<file path="config.mk">
export PLATFORM = ihp-sg13g2
export DESIGN_NAME = packet_assembler
export DESIGN_NICKNAME = d
export VERILOG_FILES = /design/src/rtl/packet_assembler.sv
export SDC_FILE = /design/constraint.sdc
export NUM_CORES = 1
export LEC_CHECK = 0
export ABC_CLOCK_PERIOD_IN_PS = 1500
export BUFFER_PORTS_ARGS = -buffer_cell sg13g2_buf_2
export CAP_MARGIN = 10
export CORE_AREA = 20 20 185 188
export DETAILED_ROUTE_END_ITERATION = 6
export DIE_AREA = 0 0 205 208
export GPL_TIMING_DRIVEN = 0
export PLACE_DENSITY_LB_ADDON = 0.15
export SKIP_LAST_GASP = 1
export SYNTH_ARGS = -nofsm -noshare
export SYNTH_HDL_FRONTEND = slang
export SYNTH_SLANG_ARGS = --single-unit
export TNS_END_PERCENT = 10
</file>
<file path="constraint.sdc">
create_clock -name clk -period 1.5 [get_ports clk]
set_clock_uncertainty 0.15 [all_clocks]
set_input_delay 0.3 -clock clk [delete_from_list [all_inputs] [get_ports clk]]
set_output_delay 0.3 -clock clk [all_outputs]
set_load 0.005 [all_outputs]
</file>
<file path="src/rtl/packet_assembler.sv">
// packet_assembler: captures reward-stage packet fields, waits for the packet's timeslot and
// serializes it on a valid/ready word stream. Optional trailing XOR checksum: PKT_CHECKSUM_EN.
module packet_assembler #(
    parameter int WORD_WIDTH = 16
) (
    input  logic                  clk,
    input  logic                  nrst,
    input  logic                  load,
    input  logic [2:0]            rPacketType,
    input  logic [WORD_WIDTH-1:0] rSourceID,
    input  logic [WORD_WIDTH-1:0] rDestinationID,
    input  logic [WORD_WIDTH-1:0] rSourceHops,
    input  logic [WORD_WIDTH-1:0] rQValue,
    input  logic [WORD_WIDTH-1:0] rEnergyLeft,
    input  logic [WORD_WIDTH-1:0] rChosenCH,
    input  logic [WORD_WIDTH-1:0] rHopsFromCH,
    input  logic [5:0]            rTimeslot,
    input  logic                  frameStart,
    input  logic                  slotTick,
    input  logic                  txReady,
    output logic [WORD_WIDTH-1:0] txData,
    output logic                  txValid,
    output logic                  txLast,
    output logic                  busy,
    output logic                  done,
    output logic [7:0]            dropCount
);

    typedef enum logic [1:0] {
        IDLE,
        WAIT_SLOT,
        SEND,
        DONE
    } state_e;

    typedef struct packed {
        logic [2:0]            ptype;
        logic [5:0]            timeslot;
        logic [WORD_WIDTH-1:0] source_id;
        logic [WORD_WIDTH-1:0] dest_id;
        logic [WORD_WIDTH-1:0] source_hops;
        logic [WORD_WIDTH-1:0] q_value;
        logic [WORD_WIDTH-1:0] energy_left;
        logic [WORD_WIDTH-1:0] chosen_ch;
        logic [WORD_WIDTH-1:0] hops_from_ch;
    } pkt_t;

    localparam logic [2:0] TYPE_HEARTBEAT = 3'b000;
    localparam logic [2:0] TYPE_INVALID   = 3'b111;

`ifdef PKT_CHECKSUM_EN
    localparam logic [3:0] LAST_IDX_HB   = 4'd6;
    localparam logic [3:0] LAST_IDX_FULL = 4'd8;
`else
    localparam logic [3:0] LAST_IDX_HB   = 4'd5;
    localparam logic [3:0] LAST_IDX_FULL = 4'd7;
`endif

    state_e                state_q, state_d;
    pkt_t                  pkt_q, pkt_d;
    logic [3:0]            idx_q, idx_d;
    logic [5:0]            slot_cnt_q, slot_cnt_d;
    logic [7:0]            drop_q, drop_d;

    logic [WORD_WIDTH-1:0] words [8];
    logic [WORD_WIDTH-1:0] cur_word;
    logic [3:0]            last_idx;
    logic                  rejected;

    always_comb begin
        words[0] = {pkt_q.ptype, {(WORD_WIDTH-9){1'b0}}, pkt_q.timeslot};
        words[1] = pkt_q.source_id;
        words[2] = pkt_q.dest_id;
        words[3] = pkt_q.source_hops;
        words[4] = pkt_q.q_value;
        words[5] = pkt_q.energy_left;
        words[6] = pkt_q.chosen_ch;
        words[7] = pkt_q.hops_from_ch;
    end

    always_comb begin
        last_idx = (pkt_q.ptype == TYPE_HEARTBEAT) ? LAST_IDX_HB : LAST_IDX_FULL;
        cur_word = '0;
        if (!idx_q[3]) begin
            cur_word = words[idx_q[2:0]];
        end
`ifdef PKT_CHECKSUM_EN
        begin
            logic [WORD_WIDTH-1:0] csum;
            csum = words[0] ^ words[1] ^ words[2] ^ words[3] ^ words[4] ^ words[5];
            if (pkt_q.ptype != TYPE_HEARTBEAT) begin
                csum = csum ^ words[6] ^ words[7];
            end
            if (idx_q == last_idx) begin
                cur_word = csum;
            end
        end
`endif
    end

    // NOTE: every always_comb output gets a default first so no path leaves it unassigned (no latch).
    always_comb begin
        state_d    = state_q;
        pkt_d      = pkt_q;
        idx_d      = idx_q;
        drop_d     = drop_q;
        slot_cnt_d = slot_cnt_q;

        if (frameStart) begin
            slot_cnt_d = '0;
        end else if (slotTick) begin
            slot_cnt_d = slot_cnt_q + 6'd1;
        end

        rejected = load && ((state_q != IDLE) || (rPacketType == TYPE_INVALID));
        if (rejected && (drop_q != 8'hFF)) begin
            drop_d = drop_q + 8'd1;
        end

        case (state_q)
            IDLE: begin
                if (load && (rPacketType != TYPE_INVALID)) begin
                    pkt_d = '{ptype:        rPacketType,
                              timeslot:     rTimeslot,
                              source_id:    rSourceID,
                              dest_id:      rDestinationID,
                              source_hops:  rSourceHops,
                              q_value:      rQValue,
                              energy_left:  rEnergyLeft,
                              chosen_ch:    rChosenCH,
                              hops_from_ch: rHopsFromCH};
                    idx_d   = '0;
                    state_d = WAIT_SLOT;
                end
            end
            WAIT_SLOT: begin
                if (slot_cnt_q == pkt_q.timeslot) begin
                    state_d = SEND;
                end
            end
            SEND: begin
                // Index only moves on an accepted word, which keeps txData stable under stall.
                if (txReady) begin
                    if (idx_q == last_idx) begin
                        idx_d   = '0;
                        state_d = DONE;
                    end else begin
                        idx_d = idx_q + 4'd1;
                    end
                end
            end
            DONE:    state_d = IDLE;
            default: state_d = IDLE;
        endcase
    end

    // NOTE: sequential state uses non-blocking assignments so all flops sample the same pre-edge values.
    // NOTE: the holding registers are ordinary flops, so they are cleared by reset like the rest of the state.
    always_ff @(posedge clk or negedge nrst) begin
        if (!nrst) begin
            state_q    <= IDLE;
            pkt_q      <= '0;
            idx_q      <= '0;
            slot_cnt_q <= '0;
            drop_q     <= '0;
        end else begin
            state_q    <= state_d;
            pkt_q      <= pkt_d;
            idx_q      <= idx_d;
            slot_cnt_q <= slot_cnt_d;
            drop_q     <= drop_d;
        end
    end

    // Outputs decode registered state only: no combinational path from txReady.
    assign txValid   = (state_q == SEND);
    assign txLast    = txValid && (idx_q == last_idx);
    assign txData    = txValid ? cur_word : '0;
    assign busy      = (state_q != IDLE);
    assign done      = (state_q == DONE);
    assign dropCount = drop_q;

endmodule

</file>
==> results.sh, run 1 <==
export IMPL_status="finished, violations left"
export IMPL_violations="max-fanout violations, negative setup slack"
export IMPL_synthTopCellsByArea="dfrbpq_1, mux2_1, mux4_1"
export IMPL_peakVddDrop_uv=5894
export IMPL_dr_total_vias=5135
export IMPL_die_h_um=208
export IMPL_clk_latency_ns=0.37
export IMPL_whs_ns=0.08624
export IMPL_die_x_um=205
export IMPL_period_needed_ns=1.751
export IMPL_drv_fanout=1
export IMPL_rsz0062_at_grt="true"
export IMPL_synth_seq_cells=141
export IMPL_final_area_um2=18060
export IMPL_yosys_top_cells_count="dfrbpq_1, mux2_1, nand2_1"
export IMPL_antenna_cells=0
export IMPL_core_rowCount=43
export IMPL_ys_types=29
export IMPL_nets=979
export IMPL_firstDrtPassIters=4
export IMPL_vias_per_cell=5.950
export IMPL_fmax_mhz=571.2
export IMPL_grt_total_usage_pct=9.451
export IMPL_timing_final_crit_share_pct=116.7
export IMPL_portBuffers=154
export IMPL_clk_path_buf_depth=3
export IMPL_placed_area_um2=13740
export IMPL_critPathLaunchType="flop"
export IMPL_yosysMostFrequentCell="dfrbpq_1"
export IMPL_cts_sinks=141
export IMPL_hpwlAfterDp_mm=22.45
export IMPL_timing_max_cap_violations=0
export IMPL_cts_tree="done"
export IMPL_setup_violations_final=17
export IMPL_crit_type="reg2out"
export IMPL_ios=155
export IMPL_tightest_slew_ns=0.3132
export IMPL_design_core_area_um2=26760
export IMPL_arrival_ns=1.30
export IMPL_synth_top_cell_area_share_pct=57.65
export IMPL_synth_nets=589
export IMPL_leakagePower_nw=746.5
export IMPL_wl_per_cell_um=34.85
export IMPL_finalPower_mw=16.11
export IMPL_syn_avg_cell_area_um2=25.94
export IMPL_post_route_util_pct=67.50
export IMPL_routabilityCongestion=0.5589
export IMPL_cts_htree_levels=5
export IMPL_synth_largest_area_cell="dfrbpq_1"
export IMPL_nWellTaps=0
export IMPL_initialDrtViolationCount=189
export IMPL_power_density_nw_per_um2=891.7
export IMPL_hold_viol=0
export IMPL_drcViolationCount=0
export IMPL_root_buffer="buf_8"
export IMPL_cts_clk_slew_worst_paths_ns=0.03
export IMPL_postRouteAntennaNets=0
export IMPL_drive_gt1_share_pct=33.84
export IMPL_end_kind="output port"
export IMPL_overflow=0
export IMPL_ys_flop_type="dfrbpq_1"
export IMPL_antenna_found_initial=0
export IMPL_syn2layout_area_growth_pct=50.76
export IMPL_wirelength_mm=30.08
export IMPL_fin_setup_tns_ns=-3.403
export IMPL_netlist_area_um2=11980
export IMPL_grt_start_max_net_pins=17
export IMPL_dieArea_um2=42640
export IMPL_timing_final_ws_setup_ns=-0.2506
export IMPL_yosysWarnings=1
export IMPL_numCtsBuffers=49
export IMPL_grt_pass1_vias=5768
export IMPL_start_util_pct=44.78
export IMPL_slew_headroom_pct=87.51
export IMPL_ys_seq_area_share_pct=57.65
export IMPL_syn_inst=462
export IMPL_grt_pass1_wl_mm=44.01
export IMPL_crit_fanout=8
export IMPL_required_ns=1.05
export IMPL_drv_slew=0
export IMPL_hold_path_class="in2reg"
metal layers:
layer   GRT usage, %  wire, µm  vias to the layer above
Metal5             0         8                        -
Metal4        0.1585       809                        2
Metal3         14.79     13210                      100
Metal2         23.98     16050                     2389
Metal1             -         -                     2644
cell usage in the layout (no fill, tap or decap), types with 8 or more instances in the layout:
cell type / n
buf_1: 39
dlygate4sd3_1: 123
nand2_2: 13
a221oi_1: 8
nand2_1: 14
xor2_1: 11
buf_2: 167
mux2_1: 130
nand3_1: 11
mux4_1: 25
buf_4: 11
inv_1: 18
buf_8: 55
nor2_1: 11
buf_16: 23
dfrbpq_1: 137
per-stage QoR:
step | worst slack [ns] | instances
4_1_cts | -0.2475 | 857
6_report | -0.2506 | 863
5_1_grt | -0.2997 | 863
3_5_place_dp | -0.6153 | 665
2_1_floorplan | 0.2482 | 462
3_3_place_gp | -0.9119 | 616
state kept, by name (all words and copies together), names as in the netlist:
register    flops
pkt_q         121
dropCount       8
slot_cnt_q      6
idx_q           4
state_q         2
timing repair:
item | 4_1_cts | 5_1_grt
resized for setup | 80 | 23
setup endpoints to repair | 114 | 128
pin swaps | 13 | 11
hold buffers | 123 | 0
hold endpoints to repair | 127 | 0
setup buffers | 9 | 6
critical path, cell delays in order, from the launching register on:
cell and delay (ns):
dfrbpq_2 0.22, buf_8 0.09, buf_16 0.08, buf_8 0.08, buf_8 0.08, a221oi_1 0.19
nor3_1 0.09, buf_2 0.10
where the power goes:
group | internal (mW) | switching, mW | total [mW]
Clock | 3.18 | 1.36 | 4.55
Combinational | 2.27 | 1.14 | 3.42
Sequential | 7.47 | 0.670 | 8.14
logic make-up after synthesis:
kind of cell,synth area share (%)
flip-flops,57.65
buffers and inverters,3.922
multiplexers,27.63
XOR/XNOR,2.181
AND/OR/NAND/NOR,6.012
AO/OA/AOI/OAI,2.604
area by class of cell:
class / count / area (µm²)
Buffer: 28 / 551.6
Timing Repair Buffer: 341 / 4251
Sequential cell: 141 / 6915
Multi-Input combinational cell: 284 / 4730
Inverter: 7 / 41.73
Fill cell: 1131 / 8696
Clock inverter: 13 / 70.76
Clock buffer: 49 / 1504
path summary, 6_finish.rpt:
check	from	end	slack [ns]	depth (start not counted)
max reg2reg	state_q[0]$_DFFE_PN0P_	pkt_q[106]$_DFFE_PN0P_	0.04	8
min reg2reg	dropCount[3]$_DFFE_PN0P_	dropCount[3]$_DFFE_PN0P_	0.15	1
max in group asynchronous	nrst	pkt_q[24]$_DFFE_PN0P_	0.17	6
min	txReady	idx_q[0]$_DFFE_PN0P_	0.09	4
max	idx_q[0]$_DFFE_PN0P_	txData[10]	-0.25	7
min in group asynchronous	nrst	pkt_q[95]$_DFFE_PN0P_	0.29	3
Note: power is estimated with default switching activity, not from simulation.
==> run 2: changes to the inputs <==
--- a/config.mk
+++ b/config.mk
@@ -8,9 +8,9 @@
 export ABC_CLOCK_PERIOD_IN_PS = 1500
 export BUFFER_PORTS_ARGS = -buffer_cell sg13g2_buf_2
 export CAP_MARGIN = 10
-export CORE_AREA = 20 20 185 188
+export CORE_AREA = 18 18 183 186
 export DETAILED_ROUTE_END_ITERATION = 6
-export DIE_AREA = 0 0 205 208
+export DIE_AREA = 0 0 201 204
 export GPL_TIMING_DRIVEN = 0
 export PLACE_DENSITY_LB_ADDON = 0.15
 export SKIP_LAST_GASP = 1
==> run 2 against run 1 <==
Compared with the run above: the flow still finishes with violations (max-fanout violations, negative setup slack); cell count increased by 0.23%; critical endpoint is now txData[8]; fmax is 2.1% higher; sequential cell count unchanged; global-route usage up 0.23 points; design area is 0.23% higher; largest cell class unchanged.
==> results.sh, run 2 (synthesis gave the netlist of run 1 again) <==
export IMPL_status="finished, violations left"
export IMPL_violations="max-fanout violations, negative setup slack"
export IMPL_initialDrtViolationCount=212
export IMPL_core_rowCount=44
export IMPL_period_needed_ns=1.715
export IMPL_die_x_um=201
export IMPL_dp_cells=665
export IMPL_cts_sinks=141
export IMPL_ios=155
export IMPL_rrSetupSlack_ns=-0.13
export IMPL_grt_pass1_vias=5755
export IMPL_numCtsBuffers=49
export IMPL_critPathLaunchType="flop"
export IMPL_drv_slew=0
export IMPL_drcViolationCount=0
export IMPL_antenna_found_initial=0
export IMPL_min_from="slotTick"
export IMPL_vias_per_cell=5.953
export IMPL_start_util_pct=43.76
export IMPL_timing_final_ws_setup_ns=-0.2149
export IMPL_drive_gt1_share_pct=34.45
export IMPL_routabilityCongestion=0.5289
export IMPL_metal3WireLength_mm=13.29
export IMPL_peakVddDrop_uv=14840
export IMPL_finalPower_mw=16.14
export IMPL_whs_ns=0.05916
export IMPL_timing_max_cap_violations=0
export IMPL_dieArea_um2=41000
export IMPL_startpoint="idx_q[0]$_DFFE_PN0P_"
export IMPL_required_ns=1.05
export IMPL_hold_viol=0
export IMPL_nWellTaps=0
export IMPL_wl_metal4_um=301
export IMPL_slew_headroom_pct=87.85
export IMPL_leakagePower_nw=777.5
export IMPL_r2r_end="pkt_q[97]$_DFFE_PN0P_"
export IMPL_rsz0062_at_grt="true"
export IMPL_cts_htree_levels=5
export IMPL_die_h_um=204
export IMPL_timing_final_crit_share_pct=114.3
export IMPL_antenna_cells=0
export IMPL_hold_path_class="in2reg"
export IMPL_setup_violations_final=96
export IMPL_fmax_mhz=583.1
export IMPL_wl_per_cell_um=34.29
export IMPL_postRouteAntennaNets=0
export IMPL_final_cells=865
export IMPL_wl_metal2_mm=16.07
export IMPL_mostFrequentLayoutCells="buf_2, dfrbpq_1, mux2_1, dlygate4sd3_1, buf_8"
export IMPL_endpoint="txData[8]"
export IMPL_grt_pass1_wl_mm=44.03
export IMPL_clk_latency_ns=0.37
export IMPL_grt_total_usage_pct=9.680
export IMPL_hpwlAfterDp_mm=21.78
export IMPL_power_density_nw_per_um2=891.5
export IMPL_firstDrtPassIters=4
export IMPL_fill_cells=1191
export IMPL_final_common_cell="buf_2"
export IMPL_end_kind="output port"
export IMPL_arrival_ns=1.26
export IMPL_clk_path_buf_depth=3
export IMPL_drv_fanout=1
export IMPL_cts_clk_slew_worst_paths_ns=0.03
export IMPL_top_register="pkt_q"
export IMPL_largest_reg_flops=121
export IMPL_tightest_slew_ns=0.3048
export IMPL_regToRegStartpoint="state_q[0]$_DFFE_PN0P_"
export IMPL_nets=981
export IMPL_design_core_area_um2=27380
export IMPL_r2r_cells=8
export IMPL_wirelength_mm=29.66
export IMPL_crit_type="reg2out"
export IMPL_root_buffer="buf_8"
export IMPL_crit_fanout=8
export IMPL_grt_start_max_net_pins=17
export IMPL_dr_total_vias=5149
export IMPL_portBuffers=154
export IMPL_syn2layout_area_growth_pct=51.11
export IMPL_overflow=0
export IMPL_cts_tree="done"
==> run 2: changes by cell type in the layout (fill, tap and decap cells not counted), sizes merged <==
cell  change
buf       +2
==> run 2: worst min path at each step <==
stage	depth (start not counted)	slack, ns	to
after global routing	4	0.03	slot_cnt_q[1]$_DFFE_PN0P_
after global placement	1	0.14	dropCount[3]$_DFFE_PN0P_
final	4	0.06	slot_cnt_q[1]$_DFFE_PN0P_
after detailed placement	1	0.14	dropCount[3]$_DFFE_PN0P_
after CTS	4	0.03	slot_cnt_q[1]$_DFFE_PN0P_
after floorplan	1	0.13	dropCount[3]$_DFFE_PN0P_
==> run 2: area by class of cell <==
cell class	instances	area [µm²]	area share, %
sequential	141	6916	38.20
multi-input combinational	284	4765	26.32
timing repair buffer	343	4258	23.52
clock buffer	49	1504	8.307
buffer	28	549.8	3.036
clock inverter	13	70.76	0.3908
inverter	7	41.73	0.2305
==> run 2: stage by stage <==
step                      setup slack, ns  setup TNS, ns  util (%)  cell area [µm²]
after floorplan                    0.2482              0         -            11980
after global placement            -0.9056        -124.32     48.86            13380
after detailed placement          -0.6353         -58.82     50.16            13740
after CTS                         -0.2493         -16.62     65.76            18010
after global routing              -0.2979         -16.97     66.12            18110
final                             -0.2149         -10.27     66.12            18110
==> run 2: metal layers <==
| metal | GRT usage, % | up-vias | share of wire [%] |
|---|---|---|---|
| Metal1 | - | 2634 | - |
| Metal2 | 23.85 | 2460 | 54 |
| Metal3 | 15.56 | 55 | 45 |
| Metal4 | 0.07376 | 0 | 1.0 |
| Metal5 | 0 | - | 0 |
==> run 2: critical path: stages (launching register included) <==
cell and delay [ns]:
dfrbpq_2 0.22, buf_8 0.09, buf_16 0.08, nor2_2 0.06, buf_2 0.09, a221oi_1 0.20, nor3_2 0.06, buf_2 0.09
==> run 2: where the power goes <==
part | internal (mW) | switching [mW] | total, mW
sequential | 7.47 | 0.674 | 8.15
combinational | 2.29 | 1.17 | 3.46
clock | 3.18 | 1.34 | 4.53
==> run 2: timing repair <==
item,4_1_cts,5_1_grt
pin swaps,13,11
gates cloned,0,0
resized for setup,88,17
setup endpoints to repair,114,128
setup buffers,13,4
endpoints found under the hold margin,127,0
hold buffers,123,0
==> run 3: changes to the inputs <==
--- a/config.mk
+++ b/config.mk
@@ -5,13 +5,15 @@
 export SDC_FILE = /design/constraint.sdc
 export NUM_CORES = 1
 export LEC_CHECK = 0
+export ABC_AREA = 1
 export ABC_CLOCK_PERIOD_IN_PS = 1500
 export BUFFER_PORTS_ARGS = -buffer_cell sg13g2_buf_2
 export CAP_MARGIN = 10
-export CORE_AREA = 18 18 183 186
+export CORE_AREA = 18 18 186 189
 export DETAILED_ROUTE_END_ITERATION = 6
-export DIE_AREA = 0 0 201 204
+export DIE_AREA = 0 0 204 207
 export GPL_TIMING_DRIVEN = 0
+export HOLD_SLACK_MARGIN = 0.02
 export PLACE_DENSITY_LB_ADDON = 0.15
 export SKIP_LAST_GASP = 1
 export SYNTH_ARGS = -nofsm -noshare
==> run 3 against run 2 <==
Compared with the run above: the run still ends with max-fanout violations, negative setup slack unresolved; fmax decreased by 14%; sequential power decreased by 37%; non-clock buffer count increased by 31; clock power increased by 1%; synthesized cell count increased by 37%; sequential cell count unchanged.
==> results.sh, run 3 <==
export IMPL_crit_fanout=6
export IMPL_wl_per_cell_um=31.38
export IMPL_yosys_top_cells_count="dfrbpq_1, mux2_1, nand2_1"
export IMPL_cts_clk_slew_worst_paths_ns=0.03
export IMPL_grt_start_max_net_pins=17
export IMPL_drv_fanout=1
export IMPL_grt_total_usage_pct=10.65
export IMPL_ios=155
export IMPL_fill_cells=1307
export IMPL_yosysMostFrequentCell="dfrbpq_1"
export IMPL_status="finished, violations left"
export IMPL_r2r_cells=9
export IMPL_die_h_um=207
export IMPL_yosysWarnings=1
export IMPL_crit_chain="buf_8 -> buf_16 -> inv_8 -> nor2_2 -> buf_2 -> buf_8 -> buf_1 -> buf_2 -> a22oi_1 -> nand3_1 -> and3_1 -> buf_2"
export IMPL_final_area_um2=18590
export IMPL_design_core_area_um2=28500
export IMPL_nWellTaps=0
export IMPL_dieArea_um2=42230
export IMPL_cts_tree="done"
export IMPL_cp_common_cell="buf_2"
export IMPL_hold_viol=0
export IMPL_whs_path_depth=5
export IMPL_tightest_slew_ns=0.3585
export IMPL_postRouteAntennaNets=0
export IMPL_nets=1177
export IMPL_numCtsBuffers=49
export IMPL_netlist_area_um2=12410
export IMPL_placed_area_um2=14250
export IMPL_wl_metal4_mm=1.094
export IMPL_dr_total_vias=6186
export IMPL_clk_path_buf_depth=3
export IMPL_required_ns=1.05
export IMPL_synth_top_cell_area_share_pct=55.64
export IMPL_grt_pass1_vias=6719
export IMPL_clk_latency_ns=0.37
export IMPL_start_util_pct=43.57
export IMPL_overflow=0
export IMPL_vias_per_cell=5.830
export IMPL_timing_final_crit_share_pct=132.6
export IMPL_hold_path_class="in2reg"
export IMPL_cts_htree_levels=5
export IMPL_synth_largest_area_cell="dfrbpq_1"
export IMPL_end_kind="output port"
export IMPL_synth_nets=759
export IMPL_critPathSlowestCell="dfrbpq_2"
export IMPL_synthTopCellsByArea="dfrbpq_1, mux2_1, a21oi_1"
export IMPL_mostFrequentLayoutCells="buf_2, dfrbpq_1, dlygate4sd3_1, mux2_1, buf_8"
export IMPL_initialDrtViolationCount=478
export IMPL_power_density_nw_per_um2=553.5
export IMPL_antenna_cells=0
export IMPL_final_common_cell="buf_2"
export IMPL_portBuffers=154
export IMPL_timing_max_cap_violations=0
export IMPL_period_needed_ns=1.989
export IMPL_wirelength_mm=33.29
export IMPL_antenna_found_initial=0
export IMPL_hpwlAfterDp_mm=25.17
export IMPL_top_register="pkt_q"
export IMPL_path_buf_inv=8
export IMPL_rsz0062_at_grt="true"
export IMPL_critPathTopFamily="buffers and inverters"
export IMPL_drcViolationCount=0
export IMPL_timing_final_ws_setup_ns=-0.4893
export IMPL_setup_violations_final=86
export IMPL_crit_type="reg2out"
export IMPL_violations="max-fanout violations, negative setup slack"
export IMPL_place_ws_ns=-0.6902
export IMPL_ys_types=29
export IMPL_syn_inst=632
export IMPL_rrSetupSlack_ns=-0.31
export IMPL_arrival_ns=1.54
export IMPL_syn2layout_area_growth_pct=49.78
export IMPL_peakVddDrop_uv=8334
export IMPL_wl_metal2_mm=16.93
export IMPL_drv_slew=0
export IMPL_root_buffer="buf_8"
export IMPL_drive_gt1_share_pct=27.24
export IMPL_core_rowCount=45
export IMPL_critPathLaunchType="flop"
export IMPL_synth_seq_cells=141
export IMPL_firstDrtPassIters=4
export IMPL_metal3WireLength_mm=15.24
export IMPL_cp_num_cells=12
export IMPL_fmax_mhz=502.7
export IMPL_die_x_um=204
export IMPL_ys_seq_area_share_pct=55.64
export IMPL_largest_reg_flops=121
export IMPL_cts_sinks=141
export IMPL_syn_avg_cell_area_um2=19.64
export IMPL_routabilityCongestion=0.5569
export IMPL_slew_headroom_pct=85.70
export IMPL_leakagePower_nw=804.8
export IMPL_ys_flop_type="dfrbpq_1"
export IMPL_slowest_delay_ns=0.20
export IMPL_grt_pass1_wl_mm=49.22
[run 3: cell types whose count changed after synthesis, moves of 7 or more]
cell	change
nand2_1	+23
nand2b_1	+22
mux4_1	-25
inv_1	+32
nor2b_1	+15
mux2_1	-26
nor2_1	+25
o21ai_1	+15
nand3_1	+29
a21oi_1	+34
and3_1	+7
xor2_1	-10
a22oi_1	+13
[run 3: final cells by class]
type	count	area, µm²	share of cell area [%]
Sequential cell	141	6911	37.17
Multi-Input combinational cell	412	4739	25.49
Timing Repair Buffer	367	4471	24.04
Clock buffer	49	1504	8.089
Buffer	35	633.2	3.406
Inverter	44	264.9	1.425
Clock inverter	13	70.76	0.3806
[run 3: metal layers]
layer | share of wire, % | vias up | GRT usage [%]
Metal1 | - | 3153 | -
Metal2 | 51 | 2880 | 26.11
Metal3 | 46 | 149 | 17.25
Metal4 | 3.3 | 4 | 0.3660
Metal5 | 0.072 | - | 0
[run 3: what timing repair did]
item | CTS | global route
endpoints found under the hold margin | 129 | 0
setup buffers | 21 | 7
resized for setup | 62 | 8
setup endpoints to repair | 86 | 108
hold buffers | 125 | 0
pin swaps | 15 | 15
[run 3: report_power, final]
group          switching [mW]  total (mW)  internal [mW]
registers              0.0430        5.16           5.11
clock network            1.39        4.58           3.19
logic                   0.207       0.556          0.349
total                    1.64        10.3           8.65
[run 3: cells by family (layout without fill, tap and decap cells)]
kind of cell              count (synthesis)  after routing  share of synthesized area, %
xor gates and xnor gates                  2              2                        0.2339
buffers and inverters                    79            508                         6.563
DFF                                     141            141                         55.64
and+or+nand+nor                         212            212                         14.82
AOI/OAI and AO/OA                        94             94                         7.538
muxes                                   104            104                         15.20
[run 3: worst register-to-register path, delay by kind of cell, from the launching register on]
family | cells | stage delay [ns]
simple gates | 2 | 0.11
buf+inv | 6 | 1.02
mux | 1 | 0.23
flops | 1 | 0.18
[run 3: through the flow]
step | TNS [ns] | hold slack [ns] | instances | total power [mW] | util (%)
5_1_grt | -32.53 | 0.08729 | 1061 | 10.54 | 65.25
2_1_floorplan | 0 | 0.1185 | 632 | 5.285 | -
6_report | -22.89 | 0.09508 | 1061 | 10.29 | 65.25
3_5_place_dp | -53.24 | 0.1402 | 846 | 5.554 | 50.00
3_3_place_gp | -126.13 | 0.1319 | 786 | 5.539 | 48.47
4_1_cts | -24.73 | 0.08073 | 1054 | 10.31 | 64.90
[run 3: worst paths after layout]
| check | startpoint | to |
|---|---|---|
| hold / removal | slotTick | slot_cnt_q[1]$_DFFE_PN0P_ |
| hold reg to reg | dropCount[7]$_DFFE_PN0P_ | dropCount[7]$_DFFE_PN0P_ |
| max in group asynchronous | nrst | pkt_q[94]$_DFFE_PN0P_ |
| min in group asynchronous | nrst | dropCount[4]$_DFFE_PN0P_ |
| setup reg to reg | state_q[0]$_DFFE_PN0P_ | pkt_q[5]$_DFFE_PN0P_ |
| setup / recovery | idx_q[1]$_DFFE_PN0P_ | txData[14] |
